This run uses the IHP SG13G2 PDK with a modified .lib file. The gates' delay, capacitance and power values were changed, so the results differ from those of the original IHP SG13G2. The other PDK files (.lef, .gds, wire RC) are unchanged.

File: config.mk
export PLATFORM = ihp-sg13g2
export DESIGN_NAME = fir_tap_sequencer
export DESIGN_NICKNAME = d
export VERILOG_FILES = /design/src/rtl/fir_tap_sequencer.sv
export SDC_FILE = /design/constraint.sdc
export NUM_CORES = 1
export LEC_CHECK = 0
export ABC_AREA = 0
export BUFFER_PORTS_ARGS = -buffer_cell sg13g2_buf_4
export CORE_AREA = 20 20 169 172
export DETAILED_ROUTE_END_ITERATION = 10
export DIE_AREA = 0 0 189 192
export LIB_FILES = /design/modified/sg13g2_stdcell_typ_1p20V_25C.lib
export SYNTH_ARGS = -nofsm -noshare
export SYNTH_HDL_FRONTEND = slang
export SYNTH_SLANG_ARGS = --single-unit
File: constraint.sdc
create_clock -name clk_in -period 6.7 [get_ports clk_in]
set_input_delay 1.34 -clock clk_in [delete_from_list [all_inputs] [get_ports clk_in]]
set_output_delay 1.34 -clock clk_in [all_outputs]
set_load 0.005 [all_outputs]
File: src/rtl/fir_tap_sequencer.sv
// Multi-channel FIR tap sequencer: coefficient/delay-line addressing and MAC framing.
// Optional FIR_SEQ_SYMMETRIC_EN folds coef_addr_out for symmetric coefficient ROMs.
module fir_tap_sequencer #(
    parameter int ADDR_WIDTH = 8,
    parameter int MAX_TAPS   = 64,
    parameter int N_CH       = 2,
    parameter int CH_WIDTH   = 1
) (
    input  logic                  clk_in,
    input  logic                  rst_in,
    input  logic                  start_in,
    input  logic [ADDR_WIDTH-1:0] taps_in,
    output logic                  busy_out,
    output logic                  done_out,
    output logic                  valid_out,
    output logic                  first_out,
    output logic                  last_out,
    output logic [CH_WIDTH-1:0]   ch_out,
    output logic [ADDR_WIDTH-1:0] tap_out,
    output logic [ADDR_WIDTH-1:0] coef_addr_out,
    output logic [ADDR_WIDTH-1:0] data_addr_out,
    output logic [ADDR_WIDTH-1:0] wr_ptr_out
);

    typedef enum logic [1:0] {
        IDLE,
        RUN,
        DONE
    } state_t;

    localparam logic [ADDR_WIDTH-1:0] ONE    = ADDR_WIDTH'(1);
    localparam logic [ADDR_WIDTH-1:0] MAX_A  = ADDR_WIDTH'(MAX_TAPS);
    localparam logic [ADDR_WIDTH-1:0] LAST_P = ADDR_WIDTH'(MAX_TAPS - 1);
    localparam logic [CH_WIDTH-1:0]   LAST_C = CH_WIDTH'(N_CH - 1);
    localparam logic [CH_WIDTH-1:0]   CH_ONE = CH_WIDTH'(1);

    state_t state_q, state_d;

    logic [ADDR_WIDTH-1:0] t_q, t_d;
    logic [ADDR_WIDTH-1:0] k_q, k_d;
    logic [CH_WIDTH-1:0]   ch_q, ch_d;
    logic [ADDR_WIDTH-1:0] wr_q, wr_d;
    logic [ADDR_WIDTH-1:0] data_q, data_d;
    logic [ADDR_WIDTH-1:0] coef_q, coef_d;
    logic valid_q, valid_d;
    logic first_q, first_d;
    logic last_q, last_d;
    logic done_q, done_d;
    logic busy_q, busy_d;

    logic                  accept;
    logic [ADDR_WIDTH-1:0] t_new;
    logic [ADDR_WIDTH-1:0] wr_inc;

    // Circular delay-line read address: sample k taps older than wr.
    function automatic logic [ADDR_WIDTH-1:0] ring_addr(
        input logic [ADDR_WIDTH-1:0] wr,
        input logic [ADDR_WIDTH-1:0] k
    );
        if (wr >= k) begin
            return wr - k;
        end
        return wr + (MAX_A - k);
    endfunction

`ifdef FIR_SEQ_SYMMETRIC_EN
    // Mirror the upper half of the taps onto the stored lower half.
    function automatic logic [ADDR_WIDTH-1:0] fold_addr(
        input logic [ADDR_WIDTH-1:0] k,
        input logic [ADDR_WIDTH-1:0] t
    );
        logic [ADDR_WIDTH-1:0] half;
        half = (t >> 1) + {{(ADDR_WIDTH-1){1'b0}}, t[0]};
        if (k < half) begin
            return k;
        end
        return t - ONE - k;
    endfunction
`endif

    // Tap count clamp and write-pointer increment for a new sample.
    always_comb begin
        t_new = taps_in;
        if (taps_in == '0) begin
            t_new = ONE;
        end else if (taps_in > MAX_A) begin
            t_new = MAX_A;
        end
        wr_inc = (wr_q == LAST_P) ? '0 : wr_q + ONE;
    end

    // Next-state and next-output logic; outputs describe the tap of the next cycle.
    always_comb begin
        state_d = state_q;
        t_d     = t_q;
        k_d     = k_q;
        ch_d    = ch_q;
        wr_d    = wr_q;
        data_d  = data_q;
        coef_d  = coef_q;
        valid_d = 1'b0;
        first_d = 1'b0;
        last_d  = 1'b0;
        done_d  = 1'b0;
        busy_d  = 1'b0;
        accept  = start_in && (state_q != RUN);

        unique case (state_q)
            IDLE, DONE: begin
                state_d = IDLE;
                if (accept) begin
                    state_d = RUN;
                    t_d     = t_new;
                    wr_d    = wr_inc;
                    k_d     = '0;
                    ch_d    = '0;
                    busy_d  = 1'b1;
                end
            end
            RUN: begin
                busy_d = 1'b1;
                if (k_q == t_q - ONE) begin
                    if (ch_q == LAST_C) begin
                        state_d = DONE;
                        done_d  = 1'b1;
                    end else begin
                        k_d  = '0;
                        ch_d = ch_q + CH_ONE;
                    end
                end else begin
                    k_d = k_q + ONE;
                end
            end
            default: begin
                state_d = IDLE;
            end
        endcase

        if (state_d == RUN) begin
            valid_d = 1'b1;
            first_d = (k_d == '0);
            last_d  = (k_d == t_d - ONE);
            data_d  = ring_addr(wr_d, k_d);
`ifdef FIR_SEQ_SYMMETRIC_EN
            coef_d  = fold_addr(k_d, t_d);
`else
            coef_d  = k_d;
`endif
        end
    end

    // State register.
    always_ff @(posedge clk_in or negedge rst_in) begin
        if (!rst_in) begin
            state_q <= IDLE;
        end else begin
            state_q <= state_d;
        end
    end

    // Counter, pointer and registered output state.
    always_ff @(posedge clk_in or negedge rst_in) begin
        if (!rst_in) begin
            t_q     <= '0;
            k_q     <= '0;
            ch_q    <= '0;
            wr_q    <= '0;
            data_q  <= '0;
            coef_q  <= '0;
            valid_q <= 1'b0;
            first_q <= 1'b0;
            last_q  <= 1'b0;
            done_q  <= 1'b0;
            busy_q  <= 1'b0;
        end else begin
            t_q     <= t_d;
            k_q     <= k_d;
            ch_q    <= ch_d;
            wr_q    <= wr_d;
            data_q  <= data_d;
            coef_q  <= coef_d;
            valid_q <= valid_d;
            first_q <= first_d;
            last_q  <= last_d;
            done_q  <= done_d;
            busy_q  <= busy_d;
        end
    end

    assign busy_out      = busy_q;
    assign done_out      = done_q;
    assign valid_out     = valid_q;
    assign first_out     = first_q;
    assign last_out      = last_q;
    assign ch_out        = ch_q;
    assign tap_out       = k_q;
    assign coef_addr_out = coef_q;
    assign data_addr_out = data_q;
    assign wr_ptr_out    = wr_q;

endmodule

File: ihp-sg13g2_excerpts/config.mk
# From ihp-sg13g2/config.mk (excerpt)
# The design's config.mk overrides what is set with ?=.
export DONT_USE_CELLS += \
sg13g2_lgcp_1 \
sg13g2_sighold \
sg13g2_slgcp_1 \
sg13g2_dfrbp_2
export IO_PLACER_V ?= Metal2
export IO_PLACER_H ?= Metal3
export CORE_MARGIN ?= 17.5
export PLACE_DENSITY ?= 0.65
export MIN_ROUTING_LAYER    ?= Metal2
export MAX_ROUTING_LAYER    ?= Metal5
File: ihp-sg13g2_excerpts/tech.lef
# From ihp-sg13g2/lef/sg13g2_tech.lef (excerpt)
LAYER Metal1
  TYPE ROUTING ;
  DIRECTION HORIZONTAL ;
  PITCH 0.42 ;
  WIDTH 0.16 ;
END Metal1
LAYER Metal2
  TYPE ROUTING ;
  DIRECTION VERTICAL ;
  PITCH 0.48 ;
  WIDTH 0.20 ;
END Metal2
LAYER Metal3
  TYPE ROUTING ;
  DIRECTION HORIZONTAL ;
  PITCH 0.42 ;
  WIDTH 0.20 ;
END Metal3
LAYER Metal4
  TYPE ROUTING ;
  DIRECTION VERTICAL ;
  PITCH 0.48 ;
  WIDTH 0.20 ;
END Metal4
LAYER Metal5
  TYPE ROUTING ;
  DIRECTION HORIZONTAL ;
  PITCH 0.42 ;
  WIDTH 0.20 ;
END Metal5
# From ihp-sg13g2/lef/sg13g2_stdcell.lef (excerpt)
SITE CoreSite
  CLASS CORE ;
  SIZE 0.48 BY 3.78 ;
END CoreSite
File: ihp-sg13g2_excerpts/setRC.tcl
# From ihp-sg13g2/setRC.tcl (excerpt)
# kohm/um and pF/um, for estimates until the routed wires are extracted.
set_layer_rc -layer Metal2 -resistance 2.53519E-03 -capacitance 1.69121E-04
set_layer_rc -layer Metal3 -resistance 1.54329E-03 -capacitance 1.82832E-04
set_layer_rc -layer Metal4 -resistance 6.31424E-04 -capacitance 1.66454E-04
set_layer_rc -layer Metal5 -resistance 6.84051E-04 -capacitance 8.57431E-05
set_wire_rc -signal -resistance 2.07259E-03 -capacitance 1.73072E-04
set_wire_rc -clock -resistance 2.48603E-03 -capacitance 1.44812E-04
File: ihp-sg13g2_excerpts/modified/cells.lib
/* Modified .lib (not the original IHP SG13G2 values) */
/* An excerpt, not the whole library; the values are the modified ones that the flow read. Cells:
   for some kinds of gate, the type with the most instances after synthesis (run 1). Some cells of
   the worst setup path after synthesis (run 1) are included. Some of that path's arcs have their
   delay table, with only the index points near the path's slews and loads. Of an arc's conditions,
   only those that set its delay on the path are kept. The other tables are samples, cut to their
   first index points. Other cells, attributes and tables are omitted. */
/* /design/modified/sg13g2_stdcell_typ_1p20V_25C.lib (modified) */
library (sg13g2_stdcell_typ_1p20V_25C) {
  delay_model : table_lookup;
  capacitive_load_unit (1,pf);
  leakage_power_unit : "1pW";
  time_unit : "1ns";
  voltage_unit : "1V";
  input_threshold_pct_fall : 50;
  input_threshold_pct_rise : 50;
  nom_voltage : 1.2;
  output_threshold_pct_fall : 50;
  output_threshold_pct_rise : 50;
  slew_lower_threshold_pct_fall : 20;
  slew_lower_threshold_pct_rise : 20;
  slew_upper_threshold_pct_fall : 80;
  slew_upper_threshold_pct_rise : 80;
  power_lut_template (POWER_7x7ds1) {
    variable_1 : input_transition_time;
    variable_2 : total_output_net_capacitance;
  }
  lu_table_template (TIMING_DELAY_7x7ds1) {
    variable_1 : input_net_transition;
    variable_2 : total_output_net_capacitance;
  }
  power_lut_template (passive_POWER_7x1ds1) {
    variable_1 : input_transition_time;
  }
  cell (sg13g2_a21oi_1) {
    area : 9.072;
    cell_leakage_power : 45.7908;
    pin (Y) {
      direction : "output";
      function : "!((A1*A2)+B1)";
    }
    pin (A1) {
      direction : "input";
      capacitance : 0.00427977;
    }
    pin (A2) {
      direction : "input";
      capacitance : 0.00433028;
    }
    pin (B1) {
      direction : "input";
      capacitance : 0.00408717;
    }
  }
  cell (sg13g2_a22oi_1) {
    area : 10.8486;
    pin (Y) {
      direction : "output";
      function : "!((A1*A2)+(B1*B2))";
      timing () {
        related_pin : "B1";
        timing_sense : negative_unate;
        timing_type : combinational;
        when : "(A1 * !A2)";
        cell_rise (TIMING_DELAY_7x7ds1) {
          index_1 ("0.0186, 0.0966");
          index_2 ("0.001, 0.0234");
          values ( \
            "0.0632835, 0.210106", \
            "0.0972289, 0.250002" \
          );
        }
      }
    }
    pin (A1) {
      direction : "input";
      capacitance : 0.00440713;
    }
    pin (A2) {
      direction : "input";
      capacitance : 0.00439588;
    }
    pin (B1) {
      direction : "input";
      capacitance : 0.00431378;
    }
    pin (B2) {
      direction : "input";
      capacitance : 0.00428185;
    }
  }
  cell (sg13g2_and2_1) {
    area : 9.072;
    cell_leakage_power : 83.9421;
    pin (X) {
      direction : "output";
      function : "(A*B)";
      timing () {
        related_pin : "B";
        timing_sense : positive_unate;
        timing_type : combinational;
        cell_rise (TIMING_DELAY_7x7ds1) {
          index_1 ("0.0186, 0.0966, 0.174");
          index_2 ("0.001, 0.0234");
          values ( \
            "0.113383, 0.223531", \
            "0.162851, 0.274262", \
            "0.196576, 0.309904" \
          );
        }
      }
    }
    pin (A) {
      direction : "input";
      capacitance : 0.0031782;
    }
    pin (B) {
      direction : "input";
      capacitance : 0.00317015;
    }
  }
  cell (sg13g2_buf_1) {
    area : 7.2576;
    cell_leakage_power : 40.8173;
    pin (X) {
      direction : "output";
      function : "A";
      timing () {
        related_pin : "A";
        timing_sense : positive_unate;
        timing_type : combinational;
        cell_rise (TIMING_DELAY_7x7ds1) {
          index_1 ("0.0186, 0.0966, 0.174");
          index_2 ("0.001, 0.0234");
          values ( \
            "0.0636172, 0.147603", \
            "0.106207, 0.191012", \
            "0.132849, 0.218597" \
          );
        }
      }
    }
    pin (A) {
      direction : "input";
      capacitance : 0.00224076;
    }
  }
  cell (sg13g2_dfrbpq_1) {
    area : 48.9888;
    cell_leakage_power : 321.625;
    pin (Q) {
      direction : "output";
      function : "IQ";
      timing () {
        related_pin : "CLK";
        timing_sense : non_unate;
        timing_type : rising_edge;
        cell_rise (TIMING_DELAY_7x7ds1) {
          index_1 ("0.0186, 0.0966, 0.174");
          index_2 ("0.001, 0.0234, 0.039");
          values ( \
            "0.192264, 0.272514, 0.325793", \
            "0.238476, 0.319433, 0.372855", \
            "0.270049, 0.350857, 0.404265" \
          );
        }
      }
    }
    pin (CLK) {
      direction : "input";
      capacitance : 0.00335131;
      internal_power () {
        rise_power (passive_POWER_7x1ds1) {
          index_1 ("0.0186, 0.0966, 0.174");
          values ( \
            "0.0082851, 0.00799537, 0.00801517" \
          );
        }
      }
    }
    pin (D) {
      direction : "input";
      capacitance : 0.00171774;
    }
    pin (RESET_B) {
      direction : "input";
      capacitance : 0.00615486;
    }
    ff (IQ,IQN) {
      clear : "RESET_B'";
      clocked_on : "CLK";
      next_state : "D";
    }
  }
  cell (sg13g2_inv_1) {
    area : 5.4432;
    cell_leakage_power : 37.8019;
    pin (Y) {
      direction : "output";
      function : "!(A)";
      timing () {
        related_pin : "A";
        timing_sense : negative_unate;
        timing_type : combinational;
        cell_rise (TIMING_DELAY_7x7ds1) {
          index_1 ("0.0186, 0.0966, 0.174");
          index_2 ("0.001, 0.0234");
          values ( \
            "0.0281736, 0.116309", \
            "0.0545718, 0.174509", \
            "0.0677592, 0.220611" \
          );
        }
      }
    }
    pin (A) {
      direction : "input";
      capacitance : 0.00298215;
    }
  }
  cell (sg13g2_mux2_1) {
    area : 18.144;
    cell_leakage_power : 86.2186;
    pin (X) {
      direction : "output";
      function : "(!S*A0)+(S*A1)";
      timing () {
        related_pin : "A0";
        timing_sense : positive_unate;
        timing_type : combinational;
        cell_rise (TIMING_DELAY_7x7ds1) {
          index_1 ("0.0186, 0.0966");
          index_2 ("0.001, 0.0234");
          values ( \
            "0.080873, 0.153164", \
            "0.117227, 0.189858" \
          );
        }
      }
    }
    pin (A0) {
      direction : "input";
      capacitance : 0.00361472;
    }
    pin (A1) {
      direction : "input";
      capacitance : 0.00374999;
    }
    pin (S) {
      direction : "input";
      capacitance : 0.0065654;
    }
  }
  cell (sg13g2_nand2_1) {
    area : 7.2576;
    cell_leakage_power : 41.4353;
    pin (Y) {
      direction : "output";
      function : "!(A*B)";
    }
    pin (A) {
      direction : "input";
      capacitance : 0.00378057;
    }
    pin (B) {
      direction : "input";
      capacitance : 0.00390134;
    }
  }
  cell (sg13g2_nand3_1) {
    area : 9.072;
    pin (Y) {
      direction : "output";
      function : "!(A*B*C)";
      timing () {
        related_pin : "C";
        timing_sense : negative_unate;
        timing_type : combinational;
        cell_fall (TIMING_DELAY_7x7ds1) {
          index_1 ("0.0186, 0.0966, 0.174");
          index_2 ("0.001, 0.0234");
          values ( \
            "0.106301, 0.358074", \
            "0.154181, 0.416199", \
            "0.185794, 0.46534" \
          );
        }
      }
    }
    pin (A) {
      direction : "input";
      capacitance : 0.0037725;
    }
    pin (B) {
      direction : "input";
      capacitance : 0.00394243;
    }
    pin (C) {
      direction : "input";
      capacitance : 0.00390271;
    }
  }
  cell (sg13g2_nor2_1) {
    area : 7.2576;
    cell_leakage_power : 62.1926;
    pin (Y) {
      direction : "output";
      function : "!(A+B)";
      timing () {
        related_pin : "B";
        timing_sense : negative_unate;
        timing_type : combinational;
        cell_rise (TIMING_DELAY_7x7ds1) {
          index_1 ("0.0966, 0.174, 0.3294, 0.6408");
          index_2 ("0.001, 0.0234");
          values ( \
            "0.0594847, 0.207252", \
            "0.0720877, 0.241178", \
            "0.0892873, 0.300763", \
            "0.112443, 0.390312" \
          );
        }
      }
    }
    pin (A) {
      direction : "input";
      capacitance : 0.00425695;
    }
    pin (B) {
      direction : "input";
      capacitance : 0.00408668;
    }
  }
  cell (sg13g2_o21ai_1) {
    area : 9.072;
    cell_leakage_power : 92.4472;
    pin (Y) {
      direction : "output";
      function : "!((A1+A2)*B1)";
      timing () {
        related_pin : "A1";
        timing_sense : negative_unate;
        timing_type : combinational;
        cell_rise (TIMING_DELAY_7x7ds1) {
          index_1 ("0.0186, 0.0966");
          index_2 ("0.001, 0.0234");
          values ( \
            "0.0695152, 0.232572", \
            "0.0991622, 0.266273" \
          );
        }
      }
      internal_power () {
        related_pin : "B1";
        rise_power (POWER_7x7ds1) {
          index_1 ("0.0186, 0.0966, 0.174");
          index_2 ("0.001, 0.0234, 0.039");
          values ( \
            "0.00215767, 0.00281199, 0.00280227", \
            "0.00196227, 0.00251127, 0.00256092", \
            "0.00215119, 0.00232698, 0.0025007" \
          );
        }
      }
    }
    pin (A1) {
      direction : "input";
      capacitance : 0.00407958;
    }
    pin (A2) {
      direction : "input";
      capacitance : 0.00404213;
    }
    pin (B1) {
      direction : "input";
      capacitance : 0.00388365;
    }
  }
  cell (sg13g2_or2_1) {
    area : 9.072;
    cell_leakage_power : 73.5328;
    pin (X) {
      direction : "output";
      function : "(A+B)";
      timing () {
        related_pin : "A";
        timing_sense : positive_unate;
        timing_type : combinational;
        cell_rise (TIMING_DELAY_7x7ds1) {
          index_1 ("0.0186, 0.0966, 0.174");
          index_2 ("0.001, 0.0234");
          values ( \
            "0.059185, 0.128458", \
            "0.0982069, 0.168029", \
            "0.123372, 0.194107" \
          );
        }
      }
    }
    pin (A) {
      direction : "input";
      capacitance : 0.00328344;
    }
    pin (B) {
      direction : "input";
      capacitance : 0.00305517;
    }
  }
  cell (sg13g2_xnor2_1) {
    area : 14.5152;
    cell_leakage_power : 77.9068;
    pin (Y) {
      direction : "output";
      function : "!(A^B)";
      timing () {
        related_pin : "B";
        timing_sense : non_unate;
        timing_type : combinational;
        cell_rise (TIMING_DELAY_7x7ds1) {
          index_1 ("0.0966, 0.174");
          index_2 ("0.001, 0.0234, 0.039, 0.0648");
          values ( \
            "0.0814742, 0.233521, 0.331059, 0.4917", \
            "0.100642, 0.270537, 0.369121, 0.529779" \
          );
        }
      }
      internal_power () {
        related_pin : "B";
        rise_power (POWER_7x7ds1) {
          index_1 ("0.0186, 0.0966");
          index_2 ("0.001, 0.0234");
          values ( \
            "0.010182, 0.0101396", \
            "0.00975036, 0.00995215" \
          );
        }
      }
    }
    pin (A) {
      direction : "input";
      capacitance : 0.00663371;
    }
    pin (B) {
      direction : "input";
      capacitance : 0.00600421;
    }
  }
}
(results with the modified .lib)
**The excerpt's cells in the synthesized netlist (run 1)**

Instances and area:

| library cell | count | area of all instances (um^2) |
|---|---|---|
| dfrbpq_1 | 46 | 2253.5 |
| nand2_1 | 38 | 275.8 |
| o21ai_1 | 33 | 299.4 |
| inv_1 | 32 | 174.2 |
| xnor2_1 | 25 | 362.9 |
| nor2_1 | 20 | 145.2 |
| a21oi_1 | 18 | 163.3 |
| nand3_1 | 16 | 145.2 |
| and2_1 | 15 | 136.1 |
| mux2_1 | 10 | 181.4 |
| a22oi_1 | 9 | 97.6 |
| buf_1 | 6 | 43.5 |
| or2_1 | 4 | 36.3 |
| other types (23) | 96 | 1152.1 |
| all cells | 368 | 5466.4 |

**Worst setup path after synthesis (run 1), arc by arc**

OpenSTA, ideal clock, no wires.

- Path type: input -> register
- Arrival at the input port: 1.3400 ns

Arcs:

| library cell | timing arc | transitions | slew at the input (ns) | fanout | load (pF) | arc delay (ns) |
|---|---|---|---|---|---|---|
| nor2b_2 | B_N->Y | rise->rise | 0.0000 | 6 | 0.0239 | 0.1400 |
| nand3_1 | C->Y | rise->fall | 0.1277 | 4 | 0.0148 | 0.3326 |
| nor2_1 | B->Y | fall->rise | 0.2834 | 2 | 0.0093 | 0.1576 |
| and2_1 | B->X | rise->rise | 0.1376 | 2 | 0.0094 | 0.2228 |
| and2_1 | B->X | rise->rise | 0.0853 | 3 | 0.0142 | 0.2210 |
| nand3_1 | C->Y | rise->fall | 0.1132 | 1 | 0.0060 | 0.2200 |
| xnor2_1 | B->Y | fall->rise | 0.1617 | 9 | 0.0319 | 0.3183 |
| nand2b_1 | B->Y | rise->fall | 0.3187 | 4 | 0.0133 | 0.3292 |
| nand3b_1 | A_N->Y | fall->fall | 0.2320 | 1 | 0.0042 | 0.2924 |
| a22oi_1 | B2->Y | fall->rise | 0.1455 | 1 | 0.0042 | 0.1211 |
| nor3_1 | C->Y | rise->fall | 0.1111 | 1 | 0.0041 | 0.0616 |
| a22oi_1 | B1->Y | fall->rise | 0.0513 | 1 | 0.0017 | 0.0822 |

- Data arrival time: 3.8389 ns
- Data required time: 6.5382 ns
- Setup slack: 2.6993 ns

(results with the modified .lib)
==> results of run 1 <==
-- power by group through the flow --
stage / Clock [mW] / Sequential [mW] / Combinational (mW)
5_1_grt: 0.189 / 0.483 / 0.923
4_1_cts: 0.178 / 0.473 / 0.843
3_5_place_dp: 0 / 0.476 / 0.839
3_3_place_gp: 0 / 0.474 / 0.824
6_report: 0.175 / 0.471 / 0.836
2_1_floorplan: 0 / 0.451 / 0.650
-- layout by cell type (no fill, tap or decap), drive strengths merged --
cell type	instances
or3	1
nor2	21
nand3b	4
xor2	5
and3	2
inv	34
nor3	14
or4	3
nor2b	10
a221oi	8
nand2	41
nand2b	10
and2	15
a21oi	22
nor4	8
o21ai	33
nand4	4
or2	4
xnor2	25
mux2	10
buf	78
a22oi	9
dfrbpq	46
and4	1
a21o	7
nand3	16
-- final cells by class --
type                            instances  area share
Sequential cell                        46       0.355
Timing Repair Buffer                   67       0.132
Inverter                               34      0.0297
Multi-Input combinational cell        273       0.445
Clock buffer                           11      0.0380
-- flip-flops by register name, indices dropped and copies added, names as in the netlist --
name,flops
coef_addr_out,8
data_addr_out,8
t_q,8
tap_out,8
wr_ptr_out,8
busy_out,1
ch_out,1
done_out,1
first_out,1
last_out,1
valid_out,1
-- final timing paths --
check | end | from | slack, ns | depth (start not counted)
max in group asynchronous | wr_ptr_out[1]$_DFF_PN0_ | rst_in | 4.51 | 3
hold reg to reg | coef_addr_out[0]$_DFFE_PN0P_ | coef_addr_out[0]$_DFFE_PN0P_ | 0.39 | 2
setup reg to reg | data_addr_out[7]$_DFFE_PN0P_ | tap_out[7]$_DFF_PN0_ | 2.69 | 14
setup / recovery | data_addr_out[7]$_DFFE_PN0P_ | start_in | 2.52 | 14
min in group asynchronous | coef_addr_out[5]$_DFFE_PN0P_ | rst_in | 1.38 | 1
hold / removal | coef_addr_out[0]$_DFFE_PN0P_ | coef_addr_out[0]$_DFFE_PN0P_ | 0.39 | 2
-- logic make-up (layout without fill, tap and decap cells) --
logic type / after synthesis / in the layout / share of synthesized area
buf+inv: 49 / 112 / 0.0710
simple gates: 154 / 154 / 0.253
xor+xnor: 30 / 30 / 0.0797
mux: 10 / 10 / 0.0332
flops: 46 / 46 / 0.412
compound gates: 79 / 79 / 0.151
-- worst max-delay path, cell delays in order --
cell and delay, ns:
buf_4 0.09, nor2b_2 0.21, nand3_1 0.43, nor2_1 0.21, and2_1 0.25, and2_1 0.25
nand2_1 0.22, nor3_1 0.16, a21oi_1 0.19, inv_1 0.10, buf_1 0.25, and2_1 0.25
a221oi_1 0.11, a221oi_1 0.18
-- metal layers --
| metal | global-route usage | routed length (µm) | up-vias |
|---|---|---|---|
| Metal5 | 0 | 30 | - |
| Metal4 | 0.000125 | 506 | 2 |
| Metal3 | 0.0668 | 4980 | 85 |
| Metal2 | 0.115 | 6280 | 1295 |
| Metal1 | - | - | 1431 |
==> reports/results.ini, run 1 <==
[layout]
drive_gt1_frac=0.169
syn2layout_area_growth_pct=16.0
diodes=0
fillCellCount=1520
final_cells=431
multi_input_area_um2=2830
layout.nets=442
ff_latch_area_um2=2250
fin_area_um2=6340
post-route-util=0.289

[detailed_routing]
drc=0
firstDrtPassIters=4
vias_per_cell=6.53
num_vias=2813
drtIter0Drc=176
wl_per_cell_um=27.4
drt-total-wl_um=11800
ant_nets=0

[worst_setup_path]
crit_type=input port to register
critPathArrivalTime_ns=4.23
end_kind=register
crit_required_ns=6.75
path_max_fanout=8
start_kind=input port

[power_and_ir_drop]
netSwitchingPower_uw=606
total_power_mw=1.48
p_leak_nw=693
p_int_uw=875
power_density_nw_per_um2=234
power_frac_comb=0.564
vdd_ir_drop_max_v=0.00503
pwr-share-seq=0.318
clockPowerShare=0.118
switching_share=0.409

[die]
start_util=0.249
die_h_um=192
core-area_um2=21900
io_pins=49
die-width_um=189
num_tap_cells=0
core.rowCount=39
die_area_um2=36300

[grt]
grt_pass1_wl_um=18400
grt_max_degree=9
grt_pass1_vias=2795
antenna_found_initial=0
grt-ovfl-total=0
grt_usage=0.0440

[status]
outcome=finished, final reports clean

[sta]
final.min_clock_period_ns=4.18
setup_viol=0
fmax_ghz=0.239
slew_violations=0
hold_viol_final=0
finClkSkew_ns=0.00292
finalWorstSetupSlack_ns=2.52
max_slew.worst_pin.slew_ns=0.572
whs_ns=0.387
fanout_violations=0
rsz0062_at_grt=false
relSlewSlack=0.772
post-route-period-util=0.624
finalSetupTns_ns=0

[clock_network]
cts.clk_slew.worst_paths_ns=0.04
cts_tree=built
cts_num_sinks=46
worstSkewPairLatency_ns=0.23
clockBufferDepth=2
cts_buffers=9
cts_hold_buf=0
clockRootBuffer=buf_8
ctsResizeCount=0
cts_setup_buffers=0
h-tree-depth=3

[yosys]
synth_top_cells_by_count=46 x dfrbpq_1, 38 x nand2_1, 33 x o21ai_1, 32 x inv_1, 25 x xnor2_1
yosysTopAreaCellShare=0.412
synth.most_common_cell=dfrbpq_1
syn_nets=379
synth_area_um2=5470
synth.distinct_cells=36
synth_top_area_cell=dfrbpq_1
ys_warn_count=1
yosysSeqAreaShare=0.412
synthTopCellsByArea=dfrbpq_1 41%, xnor2_1 6.6%, o21ai_1 5.5%, nand2_1 5.0%, mux2_1 3.3%
ys_seq_elements=46
synth_ff_type=dfrbpq_1
syn_avg_cell_area_um2=14.9
synthCells=368

[placed_design]
placed_cells=420
post_dp_cell_area_um2=6100
dp_hpwl_um=9630
gp_congestion=0.483
preCtsSetupSlack_ns=2.27
numPortBuffers=48

[flow_run]
max-cap-violations=0

[hold_path]
min-delay-path-class=register to register

Power figures use the tool's default switching activity.
==> inputs of run 2 (changes only) <==
--- a/config.mk
+++ b/config.mk
@@ -5,11 +5,11 @@
 export SDC_FILE = /design/constraint.sdc
 export NUM_CORES = 1
 export LEC_CHECK = 0
-export ABC_AREA = 0
+export ABC_AREA = 1
 export BUFFER_PORTS_ARGS = -buffer_cell sg13g2_buf_4
-export CORE_AREA = 20 20 169 172
+export CORE_AREA = 20 20 166 169
 export DETAILED_ROUTE_END_ITERATION = 10
-export DIE_AREA = 0 0 189 192
+export DIE_AREA = 0 0 186 189
 export LIB_FILES = /design/modified/sg13g2_stdcell_typ_1p20V_25C.lib
 export SYNTH_ARGS = -nofsm -noshare
 export SYNTH_HDL_FRONTEND = slang
==> constraint.sdc (replaced) <==
create_clock -name clk_in -period 3.8 [get_ports clk_in]
set_input_delay 0.76 -clock clk_in [delete_from_list [all_inputs] [get_ports clk_in]]
set_output_delay 0.76 -clock clk_in [all_outputs]
set_load 0.005 [all_outputs]
(results with the modified .lib)
==> reports/results.ini, run 2 <==
[status]
outcome=finished, final reports clean

[clock_network]
h-tree-depth=3
clockBufferDepth=2
ctsResizeCount=0
worstSkewPairLatency_ns=0.23
cts_buffers=9
cts_setup_buffers=0
cts.clk_slew.worst_paths_ns=0.04
cts_num_sinks=46
clockRootBuffer=buf_8
cts_tree=built
cts_hold_buf=0

[worst_setup_path]
slowest_stage=dfrbpq_1
cp_num_buf_inv=3
crit_type=register to register
cp_cell_sequence=nor3_2, inv_4, nor3_2, nor2_1, nor2_1, nor2_1, nor2_1, o21ai_1, nor2b_2, a21oi_1, inv_1, nor3_2, nor2_2, nor2_1, nor2_1, nor3_2, nor2b_2, nor2b_2, nor2b_2, inv_2, o21ai_1, o21ai_1, xnor2_1, a21oi_1
crit_required_ns=3.87
path_max_fanout=8
crit_top_cell=nor2_1
cpPeakStageDelay_ns=0.31
end_kind=register
start_kind=register
cp_top_family=simple AND/OR/NAND/NOR gates
critPathArrivalTime_ns=3.43

[layout]
layout.nets=452
fillCellCount=1419
drive_gt1_frac=0.209
syn2layout_area_growth_pct=19.4
final_cell_mix=69 x nor2_1, 57 x inv_1, 50 x buf_4, 46 x dfrbpq_1, 37 x xnor2_1
final_common_cell=nor2_1
diodes=0
ff_latch_area_um2=2250
multi_input_area_um2=2520
post-route-util=0.298
fin_area_um2=6220

[placed_design]
post_dp_cell_area_um2=5970
gp_congestion=0.494
numPortBuffers=48
dp_hpwl_um=9450

[yosys]
ys_seq_elements=46
syn_avg_cell_area_um2=14.1
synth_top_area_cell=dfrbpq_1
synthTopCellsByArea=dfrbpq_1 43%, xnor2_1 10%, nor2_1 9.6%, inv_1 6.0%, a21oi_1 5.1%
synth_area_um2=5210
synth.most_common_cell=nor2_1
synth_ff_type=dfrbpq_1
synth_top_cells_by_count=69 x nor2_1, 57 x inv_1, 46 x dfrbpq_1, 37 x xnor2_1, 29 x a21oi_1
syn_nets=381
synth.distinct_cells=26
yosysSeqAreaShare=0.433
synthCells=370
yosysTopAreaCellShare=0.433
ys_warn_count=1

[detailed_routing]
wl_per_cell_um=25.2
firstDrtPassIters=4
num_vias=2496
vias_per_cell=5.66
drtIter0Drc=68
drt-total-wl_um=11100
ant_nets=0
drc=0

[sta]
setup_viol=0
rsz0062_at_grt=false
finClkSkew_ns=0.00428
whs_ns=0.389
slew_violations=0
fanout_violations=0
fmax_ghz=0.298
max_slew.worst_pin.slew_ns=0.342
hold_viol_final=0
post-route-period-util=0.883
relSlewSlack=0.863
final.min_clock_period_ns=3.36
finalSetupTns_ns=0

[grt]
grt_pass1_wl_um=17400
grt_usage=0.0441
grt_pass1_vias=2634
grt-ovfl-total=0
antenna_found_initial=0
grt_max_degree=9

[hold_path]
min-delay-path-class=register to register

[die]
io_pins=49
die-width_um=186
core-area_um2=20900
die_area_um2=35200
num_tap_cells=0
die_h_um=189
start_util=0.249
core.rowCount=38

[flow_run]
max-cap-violations=0

## run 2: final timing paths
path | slack (ns) | startpoint | end | depth (start not counted)
min in group asynchronous | 0.82 | rst_in | t_q[2]$_DFF_PN0_ | 1
worst min register to register | 0.39 | coef_addr_out[6]$_DFFE_PN0P_ | coef_addr_out[6]$_DFFE_PN0P_ | 2
worst min-delay path | 0.39 | coef_addr_out[6]$_DFFE_PN0P_ | coef_addr_out[6]$_DFFE_PN0P_ | 2
worst max register to register | 0.44 | t_q[1]$_DFF_PN0_ | data_addr_out[6]$_DFFE_PN0P_ | 24
worst max-delay path | 0.44 | t_q[1]$_DFF_PN0_ | data_addr_out[6]$_DFFE_PN0P_ | 24
max in group asynchronous | 2.00 | rst_in | data_addr_out[6]$_DFFE_PN0P_ | 4
## run 2: cell type report
class                           count  share of cell area
Multi-Input combinational cell    253               0.406
Sequential cell                    46               0.363
Clock buffer                       11              0.0388
Inverter                           67              0.0622
Timing Repair Buffer               64               0.131
## run 2: logic make-up (layout without fill, tap and decap cells)
kind of cell | Yosys count | in the layout | share of synthesized area
and+or+nand+nor | 150 | 150 | 0.257
buffers and inverters | 71 | 142 | 0.0829
AOI/OAI and AO/OA | 60 | 60 | 0.107
DFF | 46 | 46 | 0.433
xor gates and xnor gates | 43 | 43 | 0.120
## run 2: worst reg2reg max path: cells and delay by family (launching register included)
| kind | cells | stage delay [ns] |
|---|---|---|
| buf+inv | 3 | 0.36 |
| flops | 1 | 0.31 |
| simple gates | 15 | 1.85 |
| compound gates | 5 | 0.57 |
| xor+xnor | 1 | 0.12 |
## run 2: layer usage
metal	up-vias	global-route usage	wire length, µm
Metal5	-	0	0
Metal1	1357	-	-
Metal2	1094	0.105	6020
Metal4	0	0.00226	271
Metal3	45	0.0721	4810
## run 2: through the flow
step           setup slack (ns)  cells
3_3_place_gp              0.360    430
3_5_place_dp              0.237    430
6_report                  0.443    441
4_1_cts                   0.416    441
5_1_grt                  0.0719    441
2_1_floorplan             0.640    370
Power of run 2 is left out: the tool's default activity adds up to more than one toggle a clock period on the data nets, which glitch-free logic cannot reach.
